==> src/rtl/apu_pkg.sv <==
`default_nettype none
// ============================================================================
//  Module      : apu_pkg
//  Description : Constants and types shared by the UART register bridge.
//  Revision    : 1.0 - initial release
// ============================================================================
package apu_pkg;

  localparam int MSG_ADDR_FLAG  = 7;
  localparam int MSG_RSVD       = 6;
  localparam int DEFAULT_CLK_HZ = 12_000_000;
  localparam int DEFAULT_BAUD   = 9_600;
  localparam int APU_ADDR_W     = 5;

  typedef enum logic [1:0] {
    IDLE  = 2'd0,
    START = 2'd1,
    DATA  = 2'd2,
    STOP  = 2'd3
  } rx_state_t;

endpackage
`default_nettype wire

==> src/rtl/uart_rx.sv <==
`default_nettype none
// ============================================================================
//  Module      : uart_rx
//  Description : 8N1 UART receiver with 2-FF synchronizer and mid-bit sampling.
//  Revision    : 1.0 - initial release
// ============================================================================
module uart_rx
  import apu_pkg::*;
#(
  parameter int CLK_HZ = DEFAULT_CLK_HZ,
  parameter int BAUD   = DEFAULT_BAUD
) (
  input  logic       clk,
  input  logic       rst_n,
  input  logic       rx,
  output logic       byte_valid,
  output logic [7:0] byte_data,
  output logic       frame_err,
  output logic       busy
);

  localparam int BIT   = CLK_HZ / BAUD;
  localparam int HALF  = BIT / 2;
  localparam int CNT_W = $clog2(BIT);
  localparam logic [CNT_W-1:0] c_bit_last  = CNT_W'(BIT - 1);
  localparam logic [CNT_W-1:0] c_half_last = CNT_W'(HALF - 1);
  localparam logic [CNT_W-1:0] c_cnt_one   = CNT_W'(1);

  logic            r_rx_meta;
  logic            r_rx_sync;
  logic            r_rx_prev;
  rx_state_t       r_state;
  rx_state_t       w_state_next;
  logic [CNT_W-1:0] r_cnt;
  logic [2:0]      r_bit;
  logic [7:0]      r_shift;
  logic            r_frame_err;
  logic            w_fall;
  logic            w_half_hit;
  logic            w_bit_hit;
  logic            w_stop_bad;

  // Third stage only serves edge detection; the FSM samples r_rx_sync.
  always_ff @(posedge clk or negedge rst_n) begin
    if (!rst_n) begin
      r_rx_meta <= 1'b1;
      r_rx_sync <= 1'b1;
      r_rx_prev <= 1'b1;
    end else begin
      r_rx_meta <= rx;
      r_rx_sync <= r_rx_meta;
      r_rx_prev <= r_rx_sync;
    end
  end

  assign w_fall     = r_rx_prev & ~r_rx_sync;
  assign w_half_hit = (r_cnt == c_half_last);
  assign w_bit_hit  = (r_cnt == c_bit_last);

  always_ff @(posedge clk or negedge rst_n) begin
    if (!rst_n) r_state <= IDLE;
    else        r_state <= w_state_next;
  end

  always_comb begin
    w_state_next = r_state;
    case (r_state)
      IDLE:    if (w_fall) w_state_next = START;
      START:   if (w_half_hit) w_state_next = r_rx_sync ? IDLE : DATA;
      DATA:    if (w_bit_hit && (r_bit == 3'd7)) w_state_next = STOP;
      STOP:    if (w_bit_hit) w_state_next = IDLE;
      default: w_state_next = IDLE;
    endcase
  end

  always_comb begin
    byte_valid = 1'b0;
    w_stop_bad = 1'b0;
    if (r_state == STOP && w_bit_hit) begin
      byte_valid = r_rx_sync;
      w_stop_bad = ~r_rx_sync;
    end
  end

  always_ff @(posedge clk or negedge rst_n) begin
    if (!rst_n) begin
      r_cnt       <= '0;
      r_bit       <= 3'd0;
      r_shift     <= 8'h00;
      r_frame_err <= 1'b0;
    end else begin
      r_frame_err <= w_stop_bad;
      case (r_state)
        IDLE: begin
          r_cnt <= '0;
          r_bit <= 3'd0;
        end
        START: r_cnt <= w_half_hit ? '0 : r_cnt + c_cnt_one;
        DATA: begin
          if (w_bit_hit) begin
            r_cnt   <= '0;
            r_bit   <= r_bit + 3'd1;
            r_shift <= {r_rx_sync, r_shift[7:1]};
          end else begin
            r_cnt <= r_cnt + c_cnt_one;
          end
        end
        STOP:    r_cnt <= w_bit_hit ? '0 : r_cnt + c_cnt_one;
        default: r_cnt <= '0;
      endcase
    end
  end

  assign byte_data = r_shift;
  assign frame_err = r_frame_err;
  assign busy      = (r_state != IDLE);

endmodule
`default_nettype wire

==> src/rtl/uart_reg_bridge.sv <==
`default_nettype none
// ============================================================================
//  Module      : uart_reg_bridge
//  Description : Decodes UART data/address byte pairs into APU register writes.
//  Revision    : 1.0 - initial release
// ============================================================================
module uart_reg_bridge
  import apu_pkg::*;
#(
  parameter int CLK_HZ = DEFAULT_CLK_HZ,
  parameter int BAUD   = DEFAULT_BAUD,
  parameter int ADDR_W = APU_ADDR_W
) (
  input  logic              clk,
  input  logic              rst_n,
  input  logic              rx,
  output logic              reg_wr,
  output logic [ADDR_W-1:0] reg_addr,
  output logic [7:0]        reg_data,
  output logic              frame_err,
  output logic              busy
);

  generate
    if (ADDR_W != APU_ADDR_W) begin : g_addr_w_check
      $error("uart_reg_bridge: ADDR_W must be 5");
    end
  endgenerate

  logic              w_byte_valid;
  logic [7:0]        w_byte;
  logic [6:0]        r_hold;
  logic              r_reg_wr;
  logic [ADDR_W-1:0] r_reg_addr;
  logic [7:0]        r_reg_data;

  uart_rx #(
    .CLK_HZ (CLK_HZ),
    .BAUD   (BAUD)
  ) u_rx (
    .clk        (clk),
    .rst_n      (rst_n),
    .rx         (rx),
    .byte_valid (w_byte_valid),
    .byte_data  (w_byte),
    .frame_err  (frame_err),
    .busy       (busy)
  );

  // Hold survives writes so repeated address bytes reuse the last data value.
  always_ff @(posedge clk or negedge rst_n) begin
    if (!rst_n) begin
      r_hold     <= 7'h00;
      r_reg_wr   <= 1'b0;
      r_reg_addr <= '0;
      r_reg_data <= 8'h00;
    end else begin
      r_reg_wr <= 1'b0;
      if (w_byte_valid) begin
        if (!w_byte[MSG_ADDR_FLAG]) begin
          r_hold <= w_byte[6:0];
        end else if (!w_byte[MSG_RSVD]) begin
          r_reg_wr   <= 1'b1;
          r_reg_addr <= w_byte[ADDR_W:1];
          r_reg_data <= {w_byte[0], r_hold};
        end
      end
    end
  end

  assign reg_wr   = r_reg_wr;
  assign reg_addr = r_reg_addr;
  assign reg_data = r_reg_data;

endmodule
`default_nettype wire

==> config.mk <==
export PLATFORM = ihp-sg13g2
export DESIGN_NAME = uart_reg_bridge
export DESIGN_NICKNAME = d
export VERILOG_FILES = /design/src/rtl/apu_pkg.sv /design/src/rtl/uart_rx.sv /design/src/rtl/uart_reg_bridge.sv
export SDC_FILE = /design/constraint.sdc
export NUM_CORES = 1
export LEC_CHECK = 0
export BUFFER_PORTS_ARGS = -buffer_cell sg13g2_buf_4
export CORE_ASPECT_RATIO = 1.2
export CORE_MARGIN = 24
export CORE_UTILIZATION = 35
export DETAILED_ROUTE_END_ITERATION = 7
export PLACE_DENSITY_LB_ADDON = 0.15
export SYNTH_ARGS = -nofsm -noshare
export SYNTH_HDL_FRONTEND = slang
export SYNTH_SLANG_ARGS = --single-unit
==> constraint.sdc <==
create_clock -name clk -period 4.05 [get_ports clk]
set_input_delay 0.2025 -clock clk [delete_from_list [all_inputs] [get_ports clk]]
set_output_delay 0.2025 -clock clk [all_outputs]
set_load 0.005 [all_outputs]
==> results of run 1 <==
## cells by family after synthesis
kind of cell | share of synthesized area
buffers and inverters | 0.03931
XOR/XNOR | 0.03744
AND/OR/NAND/NOR | 0.1549
AO/OA/AOI/OAI | 0.02291
flip-flops | 0.6191
multiplexers | 0.1263
## final cells by class
cell class	instances	share of cell area
repair buffers	29	0.07983
clock inverters	7	0.008917
multi-input cells	110	0.3100
inverters	7	0.008917
clock buffers	9	0.03057
flip-flops and latches	49	0.5618
## layer usage
layer / track usage / vias to the layer above
Metal2: 0.1014 / 610
Metal1: - / 708
Metal5: 0 / -
Metal3: 0.05373 / 23
Metal4: 0 / 0
## worst paths after layout
kind | end | startpoint | cells past startpoint
max | reg_addr[1] | u_rx.r_cnt[5] | 6
min | u_rx.r_rx_meta | rx | 2
max reg2reg | reg_addr[1] | u_rx.r_cnt[5] | 6
min reg2reg | u_rx.r_rx_sync | u_rx.r_rx_meta | 0
max in group asynchronous | u_rx.frame_err | rst_n | 4
min in group asynchronous | u_rx.r_cnt[3] | rst_n | 1
## cell usage after synthesis, types with 3 or more instances
cell / instances / area (um^2)
buf_4: 3 / 43.55
buf_8: 3 / 70.76
dfrbpq_1: 49 / 2400
inv_1: 7 / 38.10
mux2_1: 27 / 489.9
nand2_1: 14 / 101.6
nand3_1: 5 / 45.36
nand4_1: 5 / 54.43
nor2_1: 19 / 137.9
nor3_1: 4 / 36.29
nor4_2: 3 / 65.32
o21ai_1: 4 / 36.29
xnor2_1: 5 / 72.58
xor2_1: 5 / 72.58
## per-stage QoR
stage	instances	power, mW	setup slack, ps	cell area, um^2
after global placement	195	0.6858	2449	4104
final	211	0.8702	2376	4273
after floorplan	172	0.6768	2696	3877
after detailed placement	195	0.6861	2398	4104
after global routing	211	0.9001	2250	4273
after CTS	211	0.8799	2371	4273
## state kept, by name (all words and copies together) (netlist names)
name and flops:
r_hold 7, reg_addr 5, reg_data 8, reg_wr 1, u_rx.byte_data 8, u_rx.frame_err 1, u_rx.r_bit 3, u_rx.r_cnt 11
u_rx.r_rx_meta 1, u_rx.r_rx_prev 1, u_rx.r_rx_sync 1, u_rx.r_state 2
## worst reg2reg max path, delay by kind of cell, from the launching register on
family / cells / stage delay [ps]
muxes: 1 / 170
and+or+nand+nor: 4 / 960
DFF: 1 / 220
buffers and inverters: 1 / 210
## power by group through the flow
stage,clock [mW],sequential (mW),combinational (mW)
2_1_floorplan,0,0.666,0.0107
3_3_place_gp,0,0.667,0.0189
3_5_place_dp,0,0.667,0.0191
4_1_cts,0.203,0.657,0.0191
5_1_grt,0.222,0.657,0.0208
6_report,0.194,0.658,0.0184
==> summary.md, run 1 <==
| Metric | Value |
|---|---|
| Worst setup EP type | register |
| Setup tns final | 0 ps |
| Port-buffer cells | 18 |
| Clk Tree Root Cell | buf_4 |
| Most common cell after layout, fill and taps aside | dfrbpq_1 |
| Via count | 1,341 |
| Avg Inst Size Synth | 22.54 um^2 |
| Crit-path slowest cell | or4_1 |
| # fillers | 654 |
| Final setup fails | 0 |
| Syn nets | 175 |
| Number of vias per cell | 6.355 |
| Fin nets | 209 |
| Total track usage | 0.03720 |
| F_max | 0.5973 GHz |
| CP delay by family, top | simple AND/OR/NAND/NOR gates |
| Top FF cell, synth | dfrbpq_1 |
| Switching Share | 0.1406 |
| Horiz. Die Dim | 144.1 um |
| Worst path bufs/invs | 1 |
| Die area | 23,530 um^2 |
| DRC | 0 |
| Clk Latency, worst-skew pair | 240 ps |
| Metal4 routed WL | 143 um |
| Cells along the critical path | nor2b_2 -> nand4_1 -> or2_1 -> or4_1 -> buf_1 -> mux2_1 |
| # clock sinks | 49 |
| Drt pass-1 iters | 4 |
| HPWL after detailed placement | 4331 um |
| Initial antenna violation count | 0 |
| Slew Limit Headroom | 0.8230 |
| Final WL | 5772 um |
| CTS tree | done |
| Synth warnings | 1 |
| Layout area overhead | 10.20% |
| Layout cell share with drive strength beyond 1 | 0.1564 |
| Final period util | 0.4134 |
| Outcome | finished clean |
| Post-CTS Resized | 0 |
| Pins over their fanout limit | 0 |
| Top sig layer | Metal4 |
| R2R Setup Slk | 2380 ps |
| Die height | 163.3 um |
| Min-delay worst type | in2reg |
| WHS | 81.57 ps |
| Ports | 19 |
| Cell count after synthesis | 172 |
| Pwr/cell area | 203.7 nW/um^2 |
| Starting Density | 0.3684 |
| Avg WL per Cell | 27.36 um |
| Comb pwr share | 0.021 |
| Critical Path AT | 1790 ps |
| H-tree lvl count | 3 |
| Congestion Overflow GR | 0 |
| First-pass GRT wire length | 9568 um |
| Cts hold-fix bufs | 0 |
| CP Class | reg2reg |
| Clock power frac | 0.223 |
| Vias in the first global route | 1,401 |
| Flip-flop and latch area | 2400 um^2 |
| TritonCTS buffer count | 9 |
| Synth cell types | 27 |
| Type of origin of the critical path | register |
| Actual slew at the worst max-slew pin | 443.9 ps |
| Core Area | 10,520 um^2 |
| Syn Std Cell Area | 3877 um^2 |
| Cell internal pwr | 0.7475 mW |
| RSZ-0062 raised after global routing | false |
| Antenna cells | 0 |
| Detail Route Antenna Nets | 0 |
| Max Slew Vio Count | 0 |
| Reg clk slew, reported paths | 50 ps |
| Sw Pwr | 0.1223 mW |
| Sequential Power Share | 0.756 |
| Max cap viols | 0 |
| Crit Path Max Fanout | 7 |
| Most frequent cells in the layout | dfrbpq_1 (49), mux2_1 (27), buf_4 (27), nor2_1 (19) |
| WL Metal2 | 3175 um |
| Tmin final | 1674 ps |
| #FFs+latches synth | 49 |
| Peak VDD IR | 0.0007761 V |
| Crit path largest cell delay | 370 ps |
| Hold Fails Final Rpt | 0 |
| Required @ worst endpoint | 4170 ps |
| Util after Layout | 0.4060 |
| CTS Buffer Depth | 2 |
| Setup Buffers After CTS | 0 |
| Tap cells | 0 |
| FP Rows | 29 |
| Pleak | 407.6 nW |
| Metal3 Routed Length | 2453 um |
| Sequential-to-total area share from yosys stat | 0.6191 |
| GPL Wtd Cong | 0.4611 |
| 1st-iter DRT viols | 70 |
| Pin count of the biggest net entering global routing | 9 |
| Footprint of the multi-input gates | 1325 um^2 |
| Clk_skew | 6.600 ps |
Power figures use the tool's default switching activity.
==> run 2, diff against run 1 <==
==> constraint.sdc (replaced) <==
create_clock -name clk -period 1.4 [get_ports clk]
set_input_delay 0.07 -clock clk [delete_from_list [all_inputs] [get_ports clk]]
set_output_delay 0.07 -clock clk [all_outputs]
set_load 0.005 [all_outputs]
==> run 2 against run 1 <==
Combinational power grew to 3.1 times the previous value. Maximum frequency is 32% higher. Highest routed layer unchanged. Setup slack worse by 2200 ps. Critical path type unchanged. Via count is 0.89% higher. Clock-buffer cell count stayed put. Largest cell class unchanged.
==> summary.md, run 2 (synthesis results as in run 1) <==
| Metric | Value |
|---|---|
| Outcome | finished clean |
| Port-buffer cells | 18 (unchanged) |
| Pin count of the biggest net entering global routing | 9 (unchanged) |
| Comb pwr share | 0.022 (about the same) |
| Final setup fails | 0 (unchanged) |
| Reg clk slew, reported paths | 50 ps (about the same) |
| F_max | 0.7898 GHz (+32%) |
| Fin nets | 223 (+6.7%) |
| # fillers | 630 (-3.7%) |
| Max cap viols | 0 (unchanged) |
| Starting Density | 0.3684 (unchanged) |
| Worst setup EP type | register |
| Drt pass-1 iters | 4 (unchanged) |
| Antenna cells | 0 (unchanged) |
| Cell internal pwr | 2.166 mW (+190%) |
| TritonCTS buffer count | 9 (unchanged) |
| Crit Path Max Fanout | 7 (unchanged) |
| Clock power frac | 0.227 (+0.004) |
| CTS Buffer Depth | 2 (unchanged) |
| Final period util | 0.9044 (+0.4910) |
| CP Class | reg2reg |
| Placed Area | 4200 um^2 (+2.3%) |
| Congestion Overflow GR | 0 (unchanged) |
| Ports | 19 (unchanged) |
| Actual slew at the worst max-slew pin | 242.6 ps (-201.3 ps) |
| Die height | 163.3 um (unchanged) |
| Most frequent cells in the layout | dfrbpq_1 (49), mux2_1 (27), buf_4 (27), buf_1 (21), nor2_1 (19) |
| Required @ worst endpoint | 1520 ps (-2650 ps) |
| Switching Share | 0.1455 (+0.004944) |
| Footprint of the multi-input gates | 1325 um^2 (unchanged) |
| Avg WL per Cell | 26.26 um (-4.0%) |
| FP Rows | 29 (unchanged) |
| Util after Layout | 0.4171 (+0.01104) |
| Layout cell share with drive strength beyond 1 | 0.1600 (+0.003602) |
| Critical Path AT | 1390 ps (-400 ps) |
| Tmin final | 1266 ps (-408.0 ps) |
| Pleak | 405.3 nW (-0.57%) |
| WHS | 30.60 ps (-50.97 ps) |
| Pins over their fanout limit | 0 (unchanged) |
| Clk Tree Root Cell | buf_4 |
| Flip-flop and latch area | 2400 um^2 (unchanged) |
| Design area | 4389 um^2 (+2.7%) |
| Vias in the first global route | 1,521 (+8.6%) |
| Sequential Power Share | 0.751 (-0.005) |
| Pwr/cell area | 577.8 nW/um^2 (+180%) |
| Total power draw | 2.536 mW (+190%) |
| Slew Limit Headroom | 0.9033 (+0.08028) |
| Core Area | 10,520 um^2 (unchanged) |
| Detail Route Antenna Nets | 0 (unchanged) |
| Largest Register | u_rx.r_cnt |
| RSZ-0062 raised after global routing | false |
| Hold Fails Final Rpt | 0 (unchanged) |
| Tap cells | 0 (unchanged) |
| Total track usage | 0.03834 (+0.001139) |
| Layout area overhead | 13.20% |
| GPL Wtd Cong | 0.4703 (+2.0%) |
| Initial antenna violation count | 0 (unchanged) |
| First-pass GRT wire length | 9936 um (+3.8%) |
| Final WL | 5909 um (+2.4%) |
| DRC | 0 (unchanged) |
| Setup tns final | 0 ps (unchanged) |
| Die area | 23,530 um^2 (unchanged) |
| Number of vias per cell | 6.013 (-5.4%) |
| 1st-iter DRT viols | 53 (-24%) |
| Most common cell after layout, fill and taps aside | dfrbpq_1 |
| Horiz. Die Dim | 144.1 um (unchanged) |
| Sw Pwr | 0.3690 mW (+200%) |
| # clock sinks | 49 (unchanged) |
| Clk Latency, worst-skew pair | 240 ps (about the same) |
| Via count | 1,353 (+0.89%) |
| Clk_skew | 7.053 ps (+0.4532 ps) |
| Peak VDD IR | 0.003695 V (+380%) |
| Min-delay worst type | in2async |
| Max Slew Vio Count | 0 (unchanged) |
| CTS tree | done |
| HPWL after detailed placement | 4416 um (+2.0%) |
| Type of origin of the critical path | register |
| H-tree lvl count | 3 (unchanged) |
| Max reg flops | 11 (unchanged) |
## run 2: path summary, 6_finish.rpt
| path | from | to | slack [ps] | cells after the start |
|---|---|---|---|---|
| setup / recovery | u_rx.r_cnt[5] | reg_data[7] | 130 | 6 |
| hold / removal | rst_n | u_rx.r_cnt[3] | 30 | 1 |
| setup reg to reg | u_rx.r_cnt[5] | reg_data[7] | 130 | 6 |
| hold reg to reg | u_rx.r_rx_meta | u_rx.r_rx_sync | 200 | 0 |
| max in group asynchronous | rst_n | reg_data[6] | 870 | 3 |
| min in group clk | u_rx.r_rx_meta | u_rx.r_rx_sync | 200 | 0 |
## run 2: final cells by class
class / count / area share
sequential: 49 / 0.5469
multi-input combinational: 110 / 0.3018
timing repair buffer: 43 / 0.1042
clock buffer: 9 / 0.02976
clock inverter: 7 / 0.008681
inverter: 7 / 0.008681
## run 2: worst max-delay path, cell delays in order, from the launching register on
cell and delay [ps]:
dfrbpq_1 220, nor2b_2 130, nand4_1 130, or2_1 160, or4_1 220, buf_2 140, mux2_1 150
## run 2: metrics by stage
step | setup slack, ps | cells
2_1_floorplan | 46.39 | 172
3_3_place_gp | 113.2 | 208
3_5_place_dp | 97.02 | 208
4_1_cts | 79.40 | 225
5_1_grt | 46.17 | 225
6_report | 133.9 | 225
## run 2: power by group through the flow
stage	Clock, mW	Combinational, mW	Sequential [mW]
after floorplan	0	0.0309	1.93
after global placement	0	0.0548	1.93
after detailed placement	0	0.0562	1.93
after CTS	0.595	0.0584	1.90
after global routing	0.649	0.0649	1.90
final	0.576	0.0563	1.90
## run 2: timing repair
item                                    CTS  global route
hold buffers                              1             0
endpoints found under the setup margin    0             8
resized for setup                         0             2
hold endpoints to repair                  1             0
setup buffers                             0             0
## run 2: metal layers
metal	vias up	routed length (um)	track usage
Metal5	-	0	0
Metal4	0	69	0.0007876
Metal3	14	2555	0.05652
Metal2	607	3284	0.1022
Metal1	732	-	-
==> run 3, diff against run 2 <==
--- a/config.mk
+++ b/config.mk
@@ -10,7 +10,7 @@
 export CORE_MARGIN = 24
 export CORE_UTILIZATION = 35
 export DETAILED_ROUTE_END_ITERATION = 7
-export PLACE_DENSITY_LB_ADDON = 0.15
+export PLACE_DENSITY = 0.57
 export SYNTH_ARGS = -nofsm -noshare
 export SYNTH_HDL_FRONTEND = slang
 export SYNTH_SLANG_ARGS = --single-unit
==> run 3 against run 2 <==
Critical path depth did not move. Setup slack got worse by 4.3 ps. Largest cell class unchanged. Routed wire length fell by 1.4%. Clock skew fell by 1.4 ps. Combinational power rose by 8.5%.
==> summary.md, run 3 (synthesis results as in run 1) <==
| Metric | Value |
|---|---|
| Outcome | finished clean |
| # clock sinks | 49 (unchanged) |
| Min-delay worst type | in2async |
| FP Rows | 29 (unchanged) |
| 1st-iter DRT viols | 66 (+25%) |
| TritonCTS buffer count | 9 (unchanged) |
| Detail Route Antenna Nets | 0 (unchanged) |
| Layout area overhead | 13.29% (about the same) |
| Avg WL per Cell | 26.01 um (-0.95%) |
| Via count | 1,395 (+3.1%) |
| Flip-flop and latch area | 2400 um^2 (unchanged) |
| Total track usage | 0.03716 (-0.001181) |
| Fin nets | 222 (-0.45%) |
| Number of vias per cell | 6.228 (+3.6%) |
| GPL Wtd Cong | 0.4830 (+2.7%) |
| Pins over their fanout limit | 0 (unchanged) |
| Clk Tree Root Cell | buf_4 |
| F_max | 0.7871 GHz (-0.34%) |
| Setup Buffers After CTS | 0 (unchanged) |
| Port-buffer cells | 18 (unchanged) |
| Clk Latency, worst-skew pair | 230 ps (about the same) |
| Horiz. Die Dim | 144.1 um (unchanged) |
| Max cap viols | 0 (unchanged) |
| Die area | 23,530 um^2 (unchanged) |
| Reg clk slew, reported paths | 50 ps (about the same) |
| Pwr/cell area | 572.8 nW/um^2 (-0.86%) |
| Drt pass-1 iters | 4 (unchanged) |
| Final setup fails | 0 (unchanged) |
| Setup tns final | 0 ps (unchanged) |
| Most frequent cells in the layout | dfrbpq_1 (49), buf_4 (29), mux2_1 (27), buf_1 (20), nor2_1 (19) |
| Tap cells | 0 (unchanged) |
| Pleak | 405.1 nW (about the same) |
| Crit path largest cell delay | 240 ps (+20 ps) |
| Util after Layout | 0.4174 (about the same) |
| Starting Density | 0.3684 (unchanged) |
| Final period util | 0.9075 (+0.003098) |
| Worst setup EP type | register |
| DRC | 0 (unchanged) |
| Initial antenna violation count | 0 (unchanged) |
| Slew Limit Headroom | 0.9040 (about the same) |
| Vias in the first global route | 1,474 (-3.1%) |
| First-pass GRT wire length | 9676 um (-2.6%) |
| H-tree lvl count | 3 (unchanged) |
| # fillers | 631 (+0.16%) |
| HPWL after detailed placement | 4502 um (+1.9%) |
| Tmin final | 1270 ps (+4.337 ps) |
| Antenna cells | 0 (unchanged) |
| CP Class | reg2reg |
| Crit-path slowest cell | or4_1 |
| Hold Fails Final Rpt | 0 (unchanged) |
| Footprint of the multi-input gates | 1325 um^2 (unchanged) |
| Most common cell after layout, fill and taps aside | dfrbpq_1 |
| Crit Path Max Fanout | 7 (unchanged) |
| CTS tree | done |
| WHS | 52.61 ps (+22.01 ps) |
| Layout cell share with drive strength beyond 1 | 0.1607 (+0.0007143) |
| Die height | 163.3 um (unchanged) |
| Congestion Overflow GR | 0 (unchanged) |
| Type of origin of the critical path | register |
| Clk_skew | 5.690 ps (-1.363 ps) |
| Largest Register | u_rx.r_cnt |
| Critical Path AT | 1380 ps (about the same) |
| Cells along the critical path | nor2b_2 -> nand4_1 -> or2_1 -> or4_1 -> buf_4 -> mux2_1 |
| Post-CTS Resized | 0 (unchanged) |
| Final WL | 5827 um (-1.4%) |
| Ports | 19 (unchanged) |
| Max reg flops | 11 (unchanged) |
| Max Slew Vio Count | 0 (unchanged) |
| Peak VDD IR | 0.004004 V (+8.4%) |
| Actual slew at the worst max-slew pin | 240.7 ps (-1.834 ps) |
| CTS Buffer Depth | 2 (unchanged) |
| Pin count of the biggest net entering global routing | 9 (unchanged) |
| Required @ worst endpoint | 1510 ps (about the same) |
| Core Area | 10,520 um^2 (unchanged) |
| RSZ-0062 raised after global routing | false |
## run 3: per-layer routing
layer / GRT usage / wire [um] / vias to the layer above
Metal5: 0 / 0 / -
Metal4: 0.0001969 / 75 / 0
Metal3: 0.05813 / 2607 / 22
Metal1: - / - / 730
Metal2: 0.09510 / 3144 / 643
## run 3: path summary, 6_finish.rpt
path	slack, ps	from	depth (start not counted)	endpoint
worst min-delay path	50	rst_n	1	u_rx.r_cnt[8]
worst max register to register	130	u_rx.r_cnt[5]	6	reg_data[2]
worst max-delay path	130	u_rx.r_cnt[5]	6	reg_data[2]
max in group asynchronous	830	rst_n	3	reg_data[2]
worst min register to register	200	u_rx.r_rx_meta	0	u_rx.r_rx_sync
min in group clk	200	u_rx.r_rx_meta	0	u_rx.r_rx_sync
## run 3: report_power, final
group	switching, mW	internal [mW]	total (mW)
Sequential	0.00585	1.90	1.90
Combinational	0.0406	0.0204	0.0611
Clock	0.302	0.252	0.554
Total	0.349	2.17	2.52
## run 3: final cells by class
class / count / area share
sequential: 49 / 0.5465
multi-input combinational: 110 / 0.3015
clock inverter: 7 / 0.008674
clock buffer: 9 / 0.02974
inverter: 7 / 0.008674
timing repair buffer: 42 / 0.1049
## run 3: metrics by stage
| step | setup WS [ps] | cell area [um^2] | power (mW) | instances |
|---|---|---|---|---|
| finish | 129.5 | 4393 | 2.516 | 224 |
| global route | 31.15 | 4393 | 2.605 | 224 |
| CTS | 73.80 | 4393 | 2.540 | 224 |
| detailed placement | 92.10 | 4208 | 1.987 | 207 |
| global placement | 130.9 | 4208 | 1.986 | 207 |
| floorplan | 46.39 | 3877 | 1.958 | 172 |
## run 3: critical path, delay by kind of cell (launching register included)
| kind | cells | cell delay (ps) |
|---|---|---|
| simple gates | 4 | 670 |
| flops | 1 | 220 |
| mux | 1 | 140 |
| buf+inv | 1 | 130 |
## run 3: what timing repair did
action                                  CTS  global route
hold buffers                              1             0
endpoints found under the hold margin     1             0
endpoints found under the setup margin    0             2
